==> src/rtl/pipe_skid_stage.sv <==
// pipe_skid_stage: one-deep pipeline register with a single skid slot.
// The main register drives the output. The skid slot catches the one word
// that can arrive while the downstream stage stalls. in_ready is registered,
// so out_ready never reaches in_ready through combinational logic. A
// saturating counter records the cycles in which the downstream stage stalls.
module pipe_skid_stage #(
  parameter int DATA_W = 32,
  parameter int CNT_W  = 16
) (
  input  logic              CLK,
  input  logic              RST,
  input  logic              in_valid,
  input  logic [DATA_W-1:0] in_data,
  output logic              in_ready,
  output logic              out_valid,
  output logic [DATA_W-1:0] out_data,
  input  logic              out_ready,
  input  logic              flush,
  input  logic              clr_stats,
  output logic [1:0]        occupancy,
  output logic [CNT_W-1:0]  stall_count
);

  typedef enum logic [1:0] {
    ST_EMPTY = 2'd0,
    ST_ONE   = 2'd1,
    ST_TWO   = 2'd2
  } state_t;

  state_t              r_state;
  state_t              w_state_nxt;
  logic [DATA_W-1:0]   r_main;
  logic [DATA_W-1:0]   r_skid;
  logic                r_in_ready;
  logic [CNT_W-1:0]    r_stall;

  logic                w_in_xfer;
  logic                w_out_xfer;
  logic                w_ld_main_in;
  logic                w_ld_main_skid;
  logic                w_ld_skid;
  logic                w_stall_cycle;
  logic                w_stall_sat;

  assign out_valid   = (r_state != ST_EMPTY);
  assign out_data    = r_main;
  assign in_ready    = r_in_ready;
  assign occupancy   = r_state;
  assign stall_count = r_stall;

  assign w_in_xfer     = in_valid & r_in_ready;
  assign w_out_xfer    = out_valid & out_ready;
  assign w_stall_cycle = out_valid & ~out_ready;
  assign w_stall_sat   = (r_stall == {CNT_W{1'b1}});

  // Next-state and register-load selection; flush overrides every transition.
  always_comb begin
    // NOTE: every output of this block gets a default first, so no path can infer a latch.
    w_state_nxt    = r_state;
    w_ld_main_in   = 1'b0;
    w_ld_main_skid = 1'b0;
    w_ld_skid      = 1'b0;
    if (flush) begin
      w_state_nxt = ST_EMPTY;
    end else begin
      case (r_state)
        ST_EMPTY: begin
          if (w_in_xfer) begin
            w_ld_main_in = 1'b1;
            w_state_nxt  = ST_ONE;
          end
        end
        ST_ONE: begin
          if (w_in_xfer && w_out_xfer) begin
            w_ld_main_in = 1'b1;
          end else if (w_in_xfer) begin
            w_ld_skid   = 1'b1;
            w_state_nxt = ST_TWO;
          end else if (w_out_xfer) begin
            w_state_nxt = ST_EMPTY;
          end
        end
        ST_TWO: begin
          // in_ready is 0 here, so the only possible event is the downstream draining main.
          if (w_out_xfer) begin
            w_ld_main_skid = 1'b1;
            w_state_nxt    = ST_ONE;
          end
        end
        default: w_state_nxt = ST_EMPTY;
      endcase
    end
  end

  // State and registered in_ready; in_ready tracks "next state is not TWO".
  always_ff @(posedge CLK or posedge RST) begin
    if (RST) begin
      r_state    <= ST_EMPTY;
      r_in_ready <= 1'b0;
    end else begin
      // NOTE: sequential state uses non-blocking assignments so all flops update together.
      r_state    <= w_state_nxt;
      r_in_ready <= (w_state_nxt != ST_TWO);
    end
  end

  // Payload registers; they change only when a word moves, so out_data holds during a stall.
  always_ff @(posedge CLK or posedge RST) begin
    if (RST) begin
      // NOTE: the payload registers are cleared on reset so out_data reads 0 until a word arrives.
      r_main <= '0;
      r_skid <= '0;
    end else begin
      if (w_ld_main_in) begin
        r_main <= in_data;
      end else if (w_ld_main_skid) begin
        r_main <= r_skid;
      end
      if (w_ld_skid) begin
        r_skid <= in_data;
      end
    end
  end

  // Stall counter: saturating increment, clr_stats has priority, flush leaves it alone.
  always_ff @(posedge CLK or posedge RST) begin
    if (RST) begin
      r_stall <= '0;
    end else if (clr_stats) begin
      r_stall <= '0;
    end else if (w_stall_cycle && !w_stall_sat) begin
      r_stall <= r_stall + 1'b1;
    end
  end

endmodule
==> config.mk <==
export PLATFORM = asap7
export DESIGN_NAME = pipe_skid_stage
export DESIGN_NICKNAME = d
export VERILOG_FILES = /design/src/rtl/pipe_skid_stage.sv
export SDC_FILE = /design/constraint.sdc
export NUM_CORES = 1
export LEC_CHECK = 0
export ABC_AREA = 1
export BUFFER_PORTS_ARGS = -buffer_cell BUFx2_ASAP7_75t_R
export CORE_MARGIN = 2
export CORE_UTILIZATION = 55
export CORNER = TC
export CTS_CLUSTER_DIAMETER = 10
export DETAILED_ROUTE_END_ITERATION = 7
export PLACE_DENSITY_LB_ADDON = 0.1
export SYNTH_ARGS = -nofsm -noshare
export SYNTH_HDL_FRONTEND = slang
export SYNTH_SLANG_ARGS = --single-unit
==> constraint.sdc <==
# times in ps, capacitances in fF
create_clock -name CLK -period 410 [get_ports CLK]
set_input_delay 41 -clock CLK [delete_from_list [all_inputs] [get_ports CLK]]
set_output_delay 41 -clock CLK [all_outputs]
set_load 3 [all_outputs]
==> out/qor.txt, run 1 <==
Iter 0 DRT Violations: 96
# setup viols final: 0
DR vias/cell: 6.12
global-route wire length before repair: 2160 um
share of layout cells above drive strength 1: 0.251
YS warnings: 1
Final Wtd Congestion: 0.563
fin crit period: 338 ps
H-tree depth: 3
worst min path class: input pin to async pin
io pins: 90
IR drop worst, VDD: 4.96 mV
Synth-to-Final Area Change: 22.0%
syn_area_per_cell: 0.139 um^2
clk sinks: 83
clock latency on the worst-skew pair: 63 ps
final max-slew violation count: 0
top cells by area, synth: DFFASRHQNx1 47%, NAND2x1 11%, NOR2x1 8.3%
Setup TNS: 0 ps
Slew @ Worst Pin: 173 ps
CP Cell Sequence: NOR2x2 > NAND2x1 > NOR2x2 > AOI21x1 > INVx3 > NAND2x2 > AOI21x1
unrepaired setup endpoints after global routing: false
R2R depth: 7
gr ovfl total: 0
max_cap viols: 0
Synth Cell Area: 66.5 um^2
Top FF cell, synth: DFFASRHQNx1
CTS max path bufs: 2
status: finished, final reports clean
pin count of the biggest net entering global routing: 84
Routed WL per cell: 1.74 um
sequential fraction of the synthesis area: 0.473
Worst Setup Start Kind: register
R2R Path End: stall_count[12]$_DFFE_PP0P_
Die Y: 15.0 um
GRT Overall Usage: 0.0716
CTS Buf Count: 9
Critical R2R Launch: stall_count[4]$_DFFE_PP0P_
CTS tree: built
crit-path max cell delay: 91 ps
Data required, critical path: 467 ps
R2R Setup Slk: 72 ps
clock slew at reported path FFs: 24 ps
CP max stage cell: DFFASRHQNx1
crit path DAT: 394 ps
Power Density: 8480 mW/mm^2
CP endpoint kind: register
# port buffers: 89
CP Class: register to register
Tcrit/Tclk final: 0.823
final hold vios: 0
final net count: 716
Antenna Nets Post-Route: 0
Lkg Pwr: 50.9 nW
Via Count: 4653
DP HPWL: 945 um
vias in the first global route: 4410
Fmax achieved: 2960 MHz
Slew headroom: 0.458
Die Width: 15.0 um
post-synth top area cell: DFFASRHQNx1
root buffer cell: BUFx4
setup bufs post-CTS: 0
core area: 118 um^2
Fillers: 630
#FFs+latches synth: 83
Yosys top cell area share: 0.473
worst-path maximum fanout: 14
Gate Count Post-Synth: 479
ys async rst share: 1.00
final core utilization: 0.689
sequential standard cell area: 31.5 um^2
Rows: 40
Antenna Cells: 0
Starting Density: 0.564
first drt pass iteration count: 2
final WL: 1320 um
area of the multi-input gates: 28.3 um^2
Final Skew: 4.16 ps
Cell variety after synth: 29
DRC: 0
die area: 225 um^2
per-layer routing:
metal	track usage	wire length [um]	share of wire	vias to the layer above
M1	-	-	-	1780
M2	0.163	509	0.39	2567
M3	0.137	631	0.48	245
M4	0.0234	115	0.087	61
M5	0.0269	63	0.048	0
M6	0	0	0	0
M7	0	0	0	-
through the flow:
step / cell area [um^2] / hold WS [ps] / instances / power [mW] / setup WS [ps]
finish: 81.1 / 8.13 / 760 / 0.688 / 72.4
global route: 81.1 / 6.92 / 760 / 0.715 / 58.8
CTS: 81.1 / 9.15 / 760 / 0.693 / 73.6
detailed placement: 77.2 / 65.0 / 715 / 0.543 / 73.3
global placement: 77.2 / 64.5 / 715 / 0.539 / 79.1
floorplan: 70.1 / 44.2 / 561 / 0.492 / 125
Yosys cell counts (2+ instances only):
cell type and number:
DFFASRHQNx1 83, NOR2x2 4, BUFx2 9, OA21x2 6, AND2x2 8, NOR2x1 63
INVx3 2, INVx1 91, NAND3x1 5, AO21x1 37, AOI22x1 29, NOR3x1 5
XOR2x2 3, BUFx3 5, BUFx6f 6, NAND2x2 3, AOI21x1 19, OAI21x1 7
AND3x1 2, NAND2x1 83
report_power, final:
part / leakage (nW) / total, mW / internal [mW] / switching [mW]
Sequential: 14.1 / 0.309 / 0.276 / 0.0337
Clock: 2.03 / 0.147 / 0.0692 / 0.0774
Combinational: 34.8 / 0.232 / 0.0987 / 0.133
Total: 50.9 / 0.688 / 0.444 / 0.244
registers in the layout (all words and copies together) (netlist names):
name / count
in_ready: 1
out_data: 32
r_skid: 32
stall_count: 16
occupancy: 2
logic make-up after synthesis:
| family | Yosys count | synth area share |
|---|---|---|
| compound gates | 99 | 0.170 |
| xor+xnor | 3 | 0.00724 |
| buf+inv | 117 | 0.100 |
| flops | 83 | 0.473 |
| other cells | 1 | 0.000658 |
| simple gates | 176 | 0.249 |
worst max-delay path by stage:
stage | start | end | slack, ps | cells after the start
after detailed placement | stall_count[4]$_DFFE_PP0P_ | stall_count[4]$_DFFE_PP0P_ | 73 | 7
after global placement | stall_count[4]$_DFFE_PP0P_ | stall_count[4]$_DFFE_PP0P_ | 79 | 7
after CTS | stall_count[4]$_DFFE_PP0P_ | stall_count[12]$_DFFE_PP0P_ | 74 | 7
after floorplan | stall_count[0]$_DFFE_PP0P_ | stall_count[13]$_DFFE_PP0P_ | 125 | 7
final | stall_count[4]$_DFFE_PP0P_ | stall_count[12]$_DFFE_PP0P_ | 72 | 7
after global routing | stall_count[4]$_DFFE_PP0P_ | stall_count[12]$_DFFE_PP0P_ | 59 | 7
final cells by class:
cell class	count	share of cell area
multi-input combinational	278	0.349
sequential	83	0.388
clock buffer	12	0.0185
timing repair buffer	129	0.118
inverter	94	0.0518
tie	83	0.0447
tap	80	0.0288
clock inverter	1	0.00108
critical path, delay by kind of cell, from the launching register on:
family / cells / cell delay, ps
flip-flops: 1 / 91
buffers and inverters: 1 / 34
AND/OR/NAND/NOR: 4 / 104
AO/OA/AOI/OAI: 2 / 97
cell usage in the layout (no fill, tap or decap), drive strengths merged, types with 2 or more instances in the layout:
cell type	count
AO21	37
AND3	2
NAND2	86
INV	95
DFFASRHQN	83
TIEHI	83
AND4	2
NOR3	5
NOR2	67
NAND3	5
AOI22	29
AOI21	19
BUF	141
AND2	8
XOR2	3
OA21	6
OAI21	7
timing repair:
item	4_1_cts	5_1_grt
hold endpoints to repair	64	0
hold buffers	32	0
resized for setup	0	0
Power figures use the tool's default switching activity.
==> inputs of run 2 (changes only) <==
--- a/config.mk
+++ b/config.mk
@@ -8,7 +8,7 @@
 export ABC_AREA = 1
 export BUFFER_PORTS_ARGS = -buffer_cell BUFx2_ASAP7_75t_R
 export CORE_MARGIN = 2
-export CORE_UTILIZATION = 55
+export CORE_UTILIZATION = 52
 export CORNER = TC
 export CTS_CLUSTER_DIAMETER = 10
 export DETAILED_ROUTE_END_ITERATION = 7
==> constraint.sdc (replaced) <==
# times in ps, capacitances in fF
create_clock -name CLK -period 310 [get_ports CLK]
set_input_delay 31 -clock CLK [delete_from_list [all_inputs] [get_ports CLK]]
set_output_delay 31 -clock CLK [all_outputs]
set_load 3 [all_outputs]
==> run 2 against run 1 <==
Compared with the run above: clock-buffer cell count grew 2; combinational power grew 39%; clock skew shrank 0.097 ps; power grew 38%; non-clock buffer count grew 63; setup slack lost 57 ps; core utilization grew 0.76 points; fmax grew 15%.
==> out/qor.txt, run 2 (synthesis gave the netlist of run 1 again) <==
status: finished, final reports clean
placed cell areas: 78.2 um^2
crit path to: out_data[7]$_DFFE_PP0P_
Antenna Cells: 0
final max-slew violation count: 0
global-route wire length before repair: 2270 um
DRC: 0
clock latency on the worst-skew pair: 65 ps
final net count: 779
fin crit period: 294 ps
Die Y: 15.3 um
Fillers: 679
IR drop worst, VDD: 6.05 mV
Slew headroom: 0.613
core area: 124 um^2
Data required, critical path: 357 ps
CP endpoint kind: register
setup bufs post-CTS: 0
die area: 234 um^2
switching part of the total: 0.353
Routed WL per cell: 1.69 um
Setup TNS: 0 ps
Top cell by count, worst path: NAND2x1
# setup viols final: 0
sequential standard cell area: 31.5 um^2
Final Skew: 4.06 ps
max_cap viols: 0
Crit. path cell count: 8
delay-heaviest family, CP: flip-flops
worst min path class: input pin to async pin
Critical R2R Launch: occupancy[1]$_DFF_PP0_
Synth-to-Final Area Change: 30.2%
R2R Path End: out_data[7]$_DFFE_PP0P_
root buffer cell: BUFx4
area of the multi-input gates: 28.3 um^2
unrepaired setup endpoints after global routing: false
Antenna Nets Post-Route: 0
Fmax achieved: 3400 MHz
Slew @ Worst Pin: 124 ps
CP Cell Sequence: AOI21x1 > INVx2 > NAND2x2 > INVx3 > NOR2x2 > BUFx10 > NAND2x1 > NAND2x1
final hold vios: 0
R2R Setup Slk: 16 ps
DP HPWL: 979 um
crit-path max cell delay: 83 ps
Starting Density: 0.535
Worst Setup Start Kind: register
clock share of power: 0.229
worst-path maximum fanout: 24
first drt pass iteration count: 4
Iter 0 DRT Violations: 129
clock slew at reported path FFs: 25 ps
GRT Overall Usage: 0.0744
R2R depth: 8
CTS tree: built
pin count of the biggest net entering global routing: 59
CTS Buf Count: 9
clk sinks: 83
Final Wtd Congestion: 0.551
CP Launch Point: occupancy[1]$_DFF_PP0_
H-tree depth: 3
post-CTS resize count: 0
Lkg Pwr: 57.3 nW
io pins: 90
sw power: 0.335 mW
combinational power share: 0.341
Rows: 41
Power Density: 11000 mW/mm^2
CP max stage cell: DFFASRHQNx1
crit path DAT: 341 ps
final WL: 1400 um
CP Class: register to register
Int Pwr: 0.614 mW
DR vias/cell: 5.91
Die Width: 15.3 um
sequential cell fraction of total power: 0.431
gr ovfl total: 0
Via Count: 4894
worst path bufs/invs: 3
most frequent cells in the layout: 178 x BUFx2, 90 x INVx1, 83 x NAND2x1, 83 x DFFASRHQNx1, 83 x TIEHIx1
CTS max path bufs: 2
# port buffers: 89
Tcrit/Tclk final: 0.950
final instance area: 86.6 um^2
share of layout cells above drive strength 1: 0.318
commonest non-fill, non-tap cell in the layout: BUFx2
vias in the first global route: 4693
==> run 2: worst register-to-register path: stages (launching register included) <==
cell and delay [ps]:
DFFASRHQNx1 83, AOI21x1 31, INVx2 17, NAND2x2 27, INVx3 15, NOR2x2 23
BUFx10 39, NAND2x1 27, NAND2x1 15
==> run 2: timing repair <==
action,in CTS,in global routing
setup endpoints to repair,0,0
hold buffers,63,25
endpoints found under the hold margin,90,26
==> run 2: cell type report <==
type,instances,share of cell area
Sequential cell,83,0.363
Multi-Input combinational cell,278,0.327
Timing Repair Buffer,192,0.169
Inverter,94,0.0485
Tie cell,83,0.0419
Tap cell,82,0.0276
Clock buffer,14,0.0202
Clock inverter,2,0.00202
==> run 2: power by group through the flow <==
stage | clock network [mW] | logic [mW] | registers [mW]
2_1_floorplan | 0 | 0.238 | 0.413
6_report | 0.217 | 0.323 | 0.408
5_1_grt | 0.231 | 0.342 | 0.413
4_1_cts | 0.220 | 0.320 | 0.409
3_3_place_gp | 0 | 0.302 | 0.416
3_5_place_dp | 0 | 0.305 | 0.417
==> run 2: how the worst min path moves through the flow <==
stage / end / slack, ps / depth (start not counted)
2_1_floorplan: out_data[10]$_DFFE_PP0P_ / 34 / 2
6_report: out_data[13]$_DFFE_PP0P_ / 3 / 3
5_1_grt: occupancy[0]$_DFF_PP0_ / 0.5 / 4
3_5_place_dp: out_data[9]$_DFFE_PP0P_ / 55 / 3
4_1_cts: r_skid[30]$_DFFE_PP0P_ / 0.02 / 3
3_3_place_gp: out_data[20]$_DFFE_PP0P_ / 54 / 3
==> run 2: per-stage QoR <==
step / hold slack (ps) / setup slack [ps] / total power [mW] / util / cells
after floorplan: 34.2 / 25.5 / 0.651 / - / 561
after global placement: 54.5 / 22.5 / 0.717 / 0.629 / 724
after detailed placement: 55.0 / 19.3 / 0.722 / 0.629 / 724
after CTS: 0.0224 / 18.0 / 0.949 / 0.682 / 803
after global routing: 0.549 / 2.10 / 0.986 / 0.696 / 828
final: 2.68 / 15.5 / 0.948 / 0.696 / 828
==> run 2: layer usage <==
| layer | routed length [um] | GRT usage | vias to the layer above |
|---|---|---|---|
| M7 | 0 | 0 | - |
| M6 | 0 | 0 | 0 |
| M2 | 516 | 0.158 | 2676 |
| M3 | 691 | 0.151 | 246 |
| M5 | 76 | 0.0331 | 0 |
| M1 | - | - | 1909 |
| M4 | 114 | 0.0236 | 63 |
==> inputs of run 3 (changes only) <==
==> constraint.sdc (replaced) <==
# times in ps, capacitances in fF
create_clock -name CLK -period 310 [get_ports CLK]
set_input_delay 0 -clock CLK [delete_from_list [all_inputs] [get_ports CLK]]
set_output_delay 0 -clock CLK [all_outputs]
set_load 3 [all_outputs]
==> run 3 against run 2 <==
Compared with the run above: the run now ends with negative hold slack unresolved; cell area increased by 3.1%; first-iteration DRC count decreased by 43%; die area unchanged; combinational power increased by 5%; register-to-register slack about the same; routed wire length increased by 1.9%; sequential cell count unchanged; clock-buffer cell count unchanged; via count increased by 4.6%; power increased by 1.3%; critical path depth decreased by 1; largest power group unchanged; highest routed layer unchanged.
==> out/qor.txt, run 3 (synthesis gave the netlist of run 1 again) <==
Die Y: 15.3 um
Via Count: 5121
# setup viols final: 0
final WL: 1430 um
Fillers: 660
DR vias/cell: 5.93
share of layout cells above drive strength 1: 0.349
GRT Overall Usage: 0.0767
Iter 0 DRT Violations: 73
final net count: 815
Final Wtd Congestion: 0.550
Data required, critical path: 359 ps
io pins: 90
Slew @ Worst Pin: 129 ps
CP Cell Sequence: AND4x2 > NAND2x2 > INVx3 > BUFx4f > AOI22x1 > NAND2x1 > BUFx2
root buffer cell: BUFx4
DP HPWL: 981 um
CTS tree: built
DRT M2 WL: 499 um
Antenna Nets Post-Route: 0
Worst Setup Start Kind: register
CTS max path bufs: 2
Top Metal Used: M5
worst min path class: input pin to async pin
H-tree depth: 3
Tcrit/Tclk final: 0.950
die area: 234 um^2
sw power: 0.339 mW
clock slew at reported path FFs: 26 ps
Int Pwr: 0.622 mW
switching part of the total: 0.353
combinational power share: 0.351
CTS Buf Count: 9
final hold vios: 5
IR drop worst, VDD: 6.42 mV
final max-slew violation count: 0
Min Hold Slack: -3.51 ps
clk sinks: 83
sequential cell fraction of total power: 0.426
failing checks: negative hold slack
# port buffers: 89
core area: 124 um^2
Starting Density: 0.535
R2R Setup Slk: 15 ps
Fmax achieved: 3400 MHz
M3 WL: 714 um
M4 WL post-DR: 140 um
Setup TNS: 0 ps
crit path DAT: 343 ps
vias in the first global route: 5066
Lkg Pwr: 60.2 nW
gr ovfl total: 0
CP max stage cell: DFFASRHQNx1
Power Density: 10800 mW/mm^2
CP endpoint kind: register
max_cap viols: 0
most frequent cells in the layout: 212 x BUFx2, 90 x INVx1, 83 x NAND2x1, 83 x DFFASRHQNx1, 83 x TIEHIx1
unrepaired setup endpoints after global routing: false
DRC: 0
status: complete, but fails checks
Die Width: 15.3 um
clock share of power: 0.223
first drt pass iteration count: 4
commonest non-fill, non-tap cell in the layout: BUFx2
fin crit period: 295 ps
Synth-to-Final Area Change: 34.2%
pin count of the biggest net entering global routing: 59
Final Skew: 4.33 ps
global-route wire length before repair: 2360 um
sequential standard cell area: 31.5 um^2
Slew headroom: 0.597
area of the multi-input gates: 28.3 um^2
CP Class: register to register
Antenna Cells: 0
Rows: 41
crit-path max cell delay: 78 ps
Routed WL per cell: 1.65 um
worst-path maximum fanout: 29
clock latency on the worst-skew pair: 65 ps
[run 3: cell count changes in the layout (fill, tap and decap cells not counted), sizes merged]
cell  previous run  this run
BUF            206       242
[run 3: area by class of cell]
cell class                 count  area share
clock buffer                  14      0.0193
clock inverter                 2     0.00212
inverter                      94      0.0471
multi-input combinational    278       0.318
sequential                    83       0.353
tap                           82      0.0268
tie                           83      0.0407
timing repair buffer         228       0.194
[run 3: final timing paths]
path	from	cells after the start	endpoint
setup / recovery	occupancy[1]$_DFF_PP0_	7	out_data[8]$_DFFE_PP0P_
hold / removal	RST	5	r_skid[16]$_DFFE_PP0P_
setup reg to reg	occupancy[1]$_DFF_PP0_	7	out_data[8]$_DFFE_PP0P_
hold reg to reg	r_skid[12]$_DFFE_PP0P_	3	out_data[12]$_DFFE_PP0P_
max in group asynchronous	RST	5	r_skid[23]$_DFFE_PP0P_
min in group CLK	in_data[6]	6	out_data[6]$_DFFE_PP0P_
[run 3: critical path, delay by kind of cell, from the launching register on]
| family | cells | cell delay [ps] |
|---|---|---|
| buf+inv | 3 | 85 |
| simple gates | 3 | 84 |
| flops | 1 | 78 |
| compound gates | 1 | 20 |
[run 3: metal layers]
metal	vias to the layer above	track usage
M7	-	0
M6	0	0
M5	0	0.0255
M4	70	0.0327
M3	267	0.162
M2	2803	0.155
M1	1981	-
[run 3: metrics by stage]
step	cells	util	power [mW]	cell area, um^2	worst slack (ps)
6_report	864	0.718	0.960	89.2	15.5
5_1_grt	864	0.718	0.997	89.2	2.80
4_1_cts	860	0.714	0.962	88.8	3.71
3_5_place_dp	723	0.628	0.721	78.1	15.4
3_3_place_gp	723	0.628	0.717	78.1	22.6
2_1_floorplan	561	-	0.651	70.1	25.5
[run 3: power by group through the flow]
stage	combinational (mW)	clock (mW)	sequential [mW]
after CTS	0.337	0.216	0.409
after global placement	0.301	0	0.416
after detailed placement	0.305	0	0.417
after floorplan	0.238	0	0.413
after global routing	0.357	0.227	0.413
final	0.338	0.214	0.409
[run 3: repair_timing]
item,CTS,global route
resized for setup,0,3
setup endpoints to repair,0,8
hold buffers,121,1
endpoints found under the hold margin,104,1
setup buffers,0,3
